### config.mk
export PLATFORM = ihp-sg13g2
export DESIGN_NAME = instr_fetch
export DESIGN_NICKNAME = d
export VERILOG_FILES = /design/src/rtl/legv8_pkg.sv /design/src/rtl/instr_mem.sv /design/src/rtl/instr_fetch.sv
export SDC_FILE = /design/constraint.sdc
export NUM_CORES = 2
export LEC_CHECK = 0
export BUFFER_PORTS_ARGS = -buffer_cell sg13g2_buf_2
export CAP_MARGIN = 10
export CORE_MARGIN = 20
export CORE_UTILIZATION = 40
export CTS_CLUSTER_SIZE = 4
export DETAILED_ROUTE_END_ITERATION = 10
export PLACE_DENSITY = 0.56
export SKIP_LAST_GASP = 1
export SLEW_MARGIN = 20
export SYNTH_ARGS = -nofsm -noshare
export SYNTH_HDL_FRONTEND = slang
export SYNTH_HIERARCHICAL = 1
export SYNTH_SLANG_ARGS = --single-unit
### constraint.sdc
create_clock -name CLK -period 3.14 [get_ports CLK]
set_clock_uncertainty 0.1 [all_clocks]
set_input_delay 0.628 -clock CLK [delete_from_list [all_inputs] [get_ports CLK]]
set_output_delay 0.628 -clock CLK [all_outputs]
set_load 0.03 [all_outputs]
### src/rtl/legv8_pkg.sv
// ----------------------------------------------------------------------------
// legv8_pkg
// Shared constants and types for the LEGv8 instruction-fetch slice.
//   PC_W / INSTR_W   : program-counter and instruction-word widths
//   OPC_MSB/OPC_LSB  : opcode field position inside an instruction word
//   HALT_WORD        : instruction word that stops fetch when the optional
//                      halt feature (INSTR_FETCH_HALT_EN) is compiled in
//   fetch_state_e    : fetch sequencer states
// Configuration macro: INSTR_FETCH_HALT_EN (adds the HALT state).
// ----------------------------------------------------------------------------
package legv8_pkg;

    localparam int PC_W    = 64;
    localparam int INSTR_W = 32;
    localparam int OPC_MSB = 31;
    localparam int OPC_LSB = 21;
    localparam int OPC_W   = OPC_MSB - OPC_LSB + 1;

    localparam logic [INSTR_W-1:0] HALT_WORD = 32'hFFFF_FFFF;

    typedef enum logic [1:0] {
        ST_IDLE   = 2'd0,
        ST_FETCH  = 2'd1,
        ST_BUBBLE = 2'd2
`ifdef INSTR_FETCH_HALT_EN
        , ST_HALT = 2'd3
`endif
    } fetch_state_e;

endpackage

### src/rtl/instr_mem.sv
// ----------------------------------------------------------------------------
// instr_mem
// Word-addressed instruction store: one write port, one synchronous read
// port whose output register is the fetched instruction.
//   clk_i        : clock
//   rst_i        : synchronous active-high reset (read register only)
//   rd_en_i      : capture mem[rd_idx_i] into the read register
//   rd_idx_i     : read word index
//   rd_data_o    : registered read word
//   wr_en_i      : write strobe
//   wr_idx_i     : write word index
//   wr_data_i    : write word
//   rd_is_halt_o : (INSTR_FETCH_HALT_EN only) word at rd_idx_i is HALT_WORD
// ----------------------------------------------------------------------------
module instr_mem
    import legv8_pkg::*;
#(
    parameter int IMEM_DEPTH = 64
) (
    input  logic                          clk_i,
    input  logic                          rst_i,
    input  logic                          rd_en_i,
    input  logic [$clog2(IMEM_DEPTH)-1:0] rd_idx_i,
    output logic [INSTR_W-1:0]            rd_data_o,
    input  logic                          wr_en_i,
    input  logic [$clog2(IMEM_DEPTH)-1:0] wr_idx_i,
    input  logic [INSTR_W-1:0]            wr_data_i
`ifdef INSTR_FETCH_HALT_EN
    ,
    output logic                          rd_is_halt_o
`endif
);

    logic [INSTR_W-1:0] mem_q [IMEM_DEPTH];
    logic [INSTR_W-1:0] rd_data_q;

    // NOTE: the array has no reset so it maps onto RAM and keeps its program
    // across a reset; only the read register is cleared.
    always_ff @(posedge clk_i) begin
        if (wr_en_i) begin
            mem_q[wr_idx_i] <= wr_data_i;
        end
    end

    // NOTE: non-blocking updates mean a same-edge write is not yet visible
    // here, which gives read-before-write on an index collision.
    always_ff @(posedge clk_i) begin
        if (rst_i) begin
            rd_data_q <= '0;
        end else if (rd_en_i) begin
            rd_data_q <= mem_q[rd_idx_i];
        end
    end

    assign rd_data_o = rd_data_q;

`ifdef INSTR_FETCH_HALT_EN
    // Look-ahead at the word about to be fetched so the halt decision is
    // made on the same edge that would otherwise present it.
    assign rd_is_halt_o = (mem_q[rd_idx_i] == HALT_WORD);
`endif

endmodule

### src/rtl/instr_fetch.sv
// ----------------------------------------------------------------------------
// instr_fetch
// Instruction-fetch stage: sequential PC, one-bubble taken-branch redirect,
// stall hold, loadable instruction memory.
//   CLK, RESET     : clock, synchronous active-high reset
//   STALL          : downstream not ready; hold PC and all outputs
//   BRANCH_TAKEN   : redirect request; BRANCH_OFFSET is a signed word offset
//                    from PC_OUT
//   LOAD_EN/ADDR/DATA : instruction-memory write (byte address, [1:0] ignored)
//   PC_OUT, INSTR_OUT, OPCODE_OUT, INSTR_VALID : fetched instruction
//   HALTED         : fetch stopped on HALT_WORD (tied 0 without the macro)
// Configuration macro: INSTR_FETCH_HALT_EN enables the halt-word stop.
// ----------------------------------------------------------------------------
module instr_fetch
    import legv8_pkg::*;
#(
    parameter int              IMEM_DEPTH = 64,
    parameter logic [PC_W-1:0] RESET_PC   = 64'h0
) (
    input  logic               CLK,
    input  logic               RESET,
    input  logic               STALL,
    input  logic               BRANCH_TAKEN,
    input  logic [PC_W-1:0]    BRANCH_OFFSET,
    input  logic               LOAD_EN,
    input  logic [PC_W-1:0]    LOAD_ADDR,
    input  logic [INSTR_W-1:0] LOAD_DATA,
    output logic [PC_W-1:0]    PC_OUT,
    output logic [INSTR_W-1:0] INSTR_OUT,
    output logic [OPC_W-1:0]   OPCODE_OUT,
    output logic               INSTR_VALID,
    output logic               HALTED
);

    localparam int IDX_W = $clog2(IMEM_DEPTH);

    fetch_state_e       state_q;
    logic [PC_W-1:0]    pc_q;
    logic [PC_W-1:0]    pc_out_q;
    logic               valid_q;
    logic [INSTR_W-1:0] instr_word;

    logic take_branch;
    logic do_fetch;
    logic halt_hit;
    logic rd_en;

    // A redirect is only accepted against a live instruction, which also
    // rules out BUBBLE (valid is low there).
    assign take_branch = (state_q == ST_FETCH) && !STALL && BRANCH_TAKEN && valid_q;

    // BUBBLE's closing edge is itself the fetch at the redirected PC.
    assign do_fetch = !STALL &&
                      (((state_q == ST_FETCH) && !take_branch) || (state_q == ST_BUBBLE));

`ifdef INSTR_FETCH_HALT_EN
    logic word_is_halt;
    logic halted_q;
    assign halt_hit = do_fetch && word_is_halt;
    assign HALTED   = halted_q;
`else
    assign halt_hit = 1'b0;
    assign HALTED   = 1'b0;
`endif

    // A halt word is never captured, so INSTR_OUT keeps the last live word.
    assign rd_en = do_fetch && !halt_hit;

    always_ff @(posedge CLK) begin
        if (RESET) begin
            state_q  <= ST_IDLE;
            pc_q     <= RESET_PC;
            pc_out_q <= '0;
            valid_q  <= 1'b0;
`ifdef INSTR_FETCH_HALT_EN
            halted_q <= 1'b0;
`endif
        end else begin
            case (state_q)
                ST_IDLE: begin
                    state_q <= ST_FETCH;
                end
                ST_FETCH, ST_BUBBLE: begin
                    if (take_branch) begin
                        pc_q    <= pc_out_q + (BRANCH_OFFSET << 2);
                        valid_q <= 1'b0;
                        state_q <= ST_BUBBLE;
`ifdef INSTR_FETCH_HALT_EN
                    end else if (halt_hit) begin
                        valid_q  <= 1'b0;
                        halted_q <= 1'b1;
                        state_q  <= ST_HALT;
`endif
                    end else if (do_fetch) begin
                        pc_out_q <= pc_q;
                        valid_q  <= 1'b1;
                        pc_q     <= pc_q + PC_W'(4);
                        state_q  <= ST_FETCH;
                    end
                end
`ifdef INSTR_FETCH_HALT_EN
                ST_HALT: begin
                    state_q <= ST_HALT;
                end
`endif
                default: begin
                    state_q <= ST_IDLE;
                end
            endcase
        end
    end

    instr_mem #(
        .IMEM_DEPTH (IMEM_DEPTH)
    ) u_mem (
        .clk_i        (CLK),
        .rst_i        (RESET),
        .rd_en_i      (rd_en),
        .rd_idx_i     (pc_q[IDX_W+1:2]),
        .rd_data_o    (instr_word),
        .wr_en_i      (LOAD_EN),
        .wr_idx_i     (LOAD_ADDR[IDX_W+1:2]),
        .wr_data_i    (LOAD_DATA)
`ifdef INSTR_FETCH_HALT_EN
        ,
        .rd_is_halt_o (word_is_halt)
`endif
    );

    // Load address bits outside the word index are don't-care.
    logic unused_load_addr;
    assign unused_load_addr = ^{LOAD_ADDR[PC_W-1:IDX_W+2], LOAD_ADDR[1:0]};

    assign PC_OUT      = pc_out_q;
    assign INSTR_OUT   = instr_word;
    assign OPCODE_OUT  = instr_word[OPC_MSB:OPC_LSB];
    assign INSTR_VALID = valid_q;

endmodule
==> flow_summary.ini <==
[floorplan]
core_area_um2 = 496000
die_x_um = 746
ios = 274
die_area_um2 = 557000
rows = 186
die_y_um = 746
initial_core_util = 0.402
tap_cells = 0

[critical_path]
critPathKind = reg -> reg
crit_path_start_kind = flip-flop
r2r_start = pc_q[5]
crit_fanout = 8
cp.arrival_ns = 3.14
cp_data_required_time_ns = 3.41
r2r_cells = 11
rrSetupSlack_ns = 0.26
endpoint_kind = flip-flop
timing.rr.end = u_mem/rd_data_o[13]

[drt]
wl_per_cell_um = 39.8
drtIter0Drc = 2837
wl_mm = 445
firstDrtPassIters = 5
dr_wl_metal3_mm = 212
vias_per_cell = 6.08
drtAntennaViolNets = 0
wl_metal4_mm = 7.51
wl_metal2_mm = 225
drc = 0
vias = 67930

[worst_hold_path]
hold_depth = 2
hold_end = PC_OUT[0]
min_path_type = reg -> reg
hp-start = pc_q[0]

[flow_run]
cap_violations = 0

[synthesis]
syn_area_um2 = 199000
synth_area_leader_cell = dfrbpq_1
synth_seq_cells = 2211
seq_area_frac_synth = 0.543
yosysWarnings = 4
synthMostInstantiatedCell = mux2_1
yosys-top-cells-count = mux2_1 (2286), dfrbpq_1 (2211), mux4_1 (475)
synth_top_area_frac = 0.543
ys_types = 42
postSynthAreaPerCell_um2 = 25.7
syn_inst = 7746
synthFlopType = dfrbpq_1
netlist_top_cells_area = dfrbpq_1 (54%), mux2_1 (21%), mux4_1 (9.1%), buf_8 (3.4%), buf_1 (1.5%)

[timing]
hold_violations = 0
grt_setup_unrepaired = false
worst_slew_pin_slew_ns = 0.760
slew_viol_final = 0
fanout_violations = 1
fmax_mhz = 348
period_minus_slack_ns = 2.88
finalSetupViolations = 0
fin_crit_sh = 0.916
slew_headroom = 0.697

[pwr]
p_leak_nw = 17600
ir_drop_v = 0.0174
power_density_nw_per_um2 = 394

[clock_network]
cts_tree = built
cts.sinks = 2211
h-tree-depth = 7
numCtsBuffers = 698
postCtsHoldBufs = 0
clockBufferDepth = 4
path_clk_slew_ns = 0.02
cts_setup_buffers = 0
clockRootBuffer = buf_16
clk_latency_ns = 0.50

[layout]
drive_gt1_frac = 0.111
final_cell_area_um2 = 248000
final_util = 0.500
syn_to_final_growth_pct = 24.3
nNetsFinal = 11258
stdcell_count = 11180

[placement]
dpl_cell_area_um2 = 212000
io_buffers = 212
post-place-cells = 10393
dp_hpwl_mm = 338
place_congestion = 0.483

[outcome]
status = finished, violations left
violations = max-fanout violations

[global_route]
gr-total-overflow = 0
grt_max_degree = 17
grt_usage = 0.100
first_global_vias = 74186
grt_pass1_wl_mm = 635
antenna_found_initial = 16
cell families after synthesis:
family | after synthesis | synth area share
simple gates | 1047 | 0.0445
buf+inv | 961 | 0.0718
xor+xnor | 118 | 0.00859
flops | 2211 | 0.543
compound gates | 645 | 0.0332
mux | 2761 | 0.299
other cells | 3 | 0.000109
state kept, by name, indices dropped and copies added, names as in the netlist:
register         flops
pc_q                64
state_q              2
INSTR_VALID          1
u_mem/mem_q       2048
PC_OUT              64
u_mem/rd_data_o     32
where the power goes:
| group | total [mW] | switching [mW] | internal [mW] |
|---|---|---|---|
| logic | 5.03 | 2.15 | 2.88 |
| registers | 44.0 | 1.20 | 42.8 |
| clock network | 48.8 | 12.6 | 36.2 |
| total | 97.8 | 15.9 | 81.9 |
stage by stage:
step                TNS (ns)  hold WS [ns]  power [mW]  setup slack (ns)
floorplan                  0         0.173        47.8             0.375
global placement     -0.0940         0.180        49.1           -0.0762
detailed placement   -0.0843         0.183        49.2           -0.0590
CTS                        0        0.0713        97.9            0.0892
global route               0        0.0460        99.9            0.0105
finish                     0         0.198        97.8             0.263
cell type report:
type / instances / area (um2)
fillers: 25877 / 248000
flip-flops and latches: 2211 / 108000
multi-input cells: 4571 / 76800
clock buffers: 785 / 35600
tie cells: 2212 / 16100
repair buffers: 1346 / 10900
inverters: 53 / 298
clock inverters: 1 / 5.44
diodes: 1 / 5.44
placed cells by master, fill, tap and decap left out, types with 24 or more instances in the layout:
cell type     n
nor3_1       62
nand2b_1     53
nor4_1       50
xor2_1       50
nand2_1     275
dfrbpq_1   2211
mux2_1     2286
a21oi_1     213
o21ai_1     228
nor2b_1      33
buf_16      785
a22oi_1      69
nand3_1      51
xnor2_1      68
buf_2       372
nand4_1      44
buf_1       923
and3_1       24
a21o_1       46
a221oi_1     84
and2_1       53
buf_4        37
mux4_1      475
tiehi      2211
inv_1        51
nor2_1      324
or2_1        30
how the worst max path moves through the flow:
| stage | slack [ns] | startpoint | end | cells past startpoint |
|---|---|---|---|---|
| 4_1_cts | 0.09 | pc_q[2] | u_mem/rd_data_o[6] | 12 |
| 6_report | 0.26 | pc_q[5] | u_mem/rd_data_o[13] | 11 |
| 3_3_place_gp | -0.08 | BRANCH_OFFSET[1] | pc_q[63] | 18 |
| 2_1_floorplan | 0.37 | BRANCH_OFFSET[12] | pc_q[50] | 16 |
| 3_5_place_dp | -0.06 | BRANCH_OFFSET[0] | pc_q[63] | 18 |
| 5_1_grt | 0.01 | pc_q[3] | u_mem/rd_data_o[15] | 12 |
worst max-delay path, cell delays in order, from the launching register on:
cell and delay (ns):
dfrbpq_1 0.18, buf_2 0.16, buf_1 0.26, buf_1 0.23
buf_1 0.20, buf_1 0.31, buf_1 0.35, buf_1 0.24
a21oi_1 0.14, o21ai_1 0.29, a221oi_1 0.17, a21oi_1 0.10
metal layers:
metal | global-route usage | up-vias | share of wire
Metal5 | 0.000325 | - | 0.0015
Metal4 | 0.00165 | 35 | 0.017
Metal3 | 0.175 | 916 | 0.48
Metal1 | - | 35000 | -
Metal2 | 0.227 | 31979 | 0.51
what timing repair did:
action,4_1_cts,5_1_grt
endpoints found under the setup margin,1,2
pin swaps,0,1
resized for setup,1,2
No activity file was read; power rests on OpenSTA's default activity.
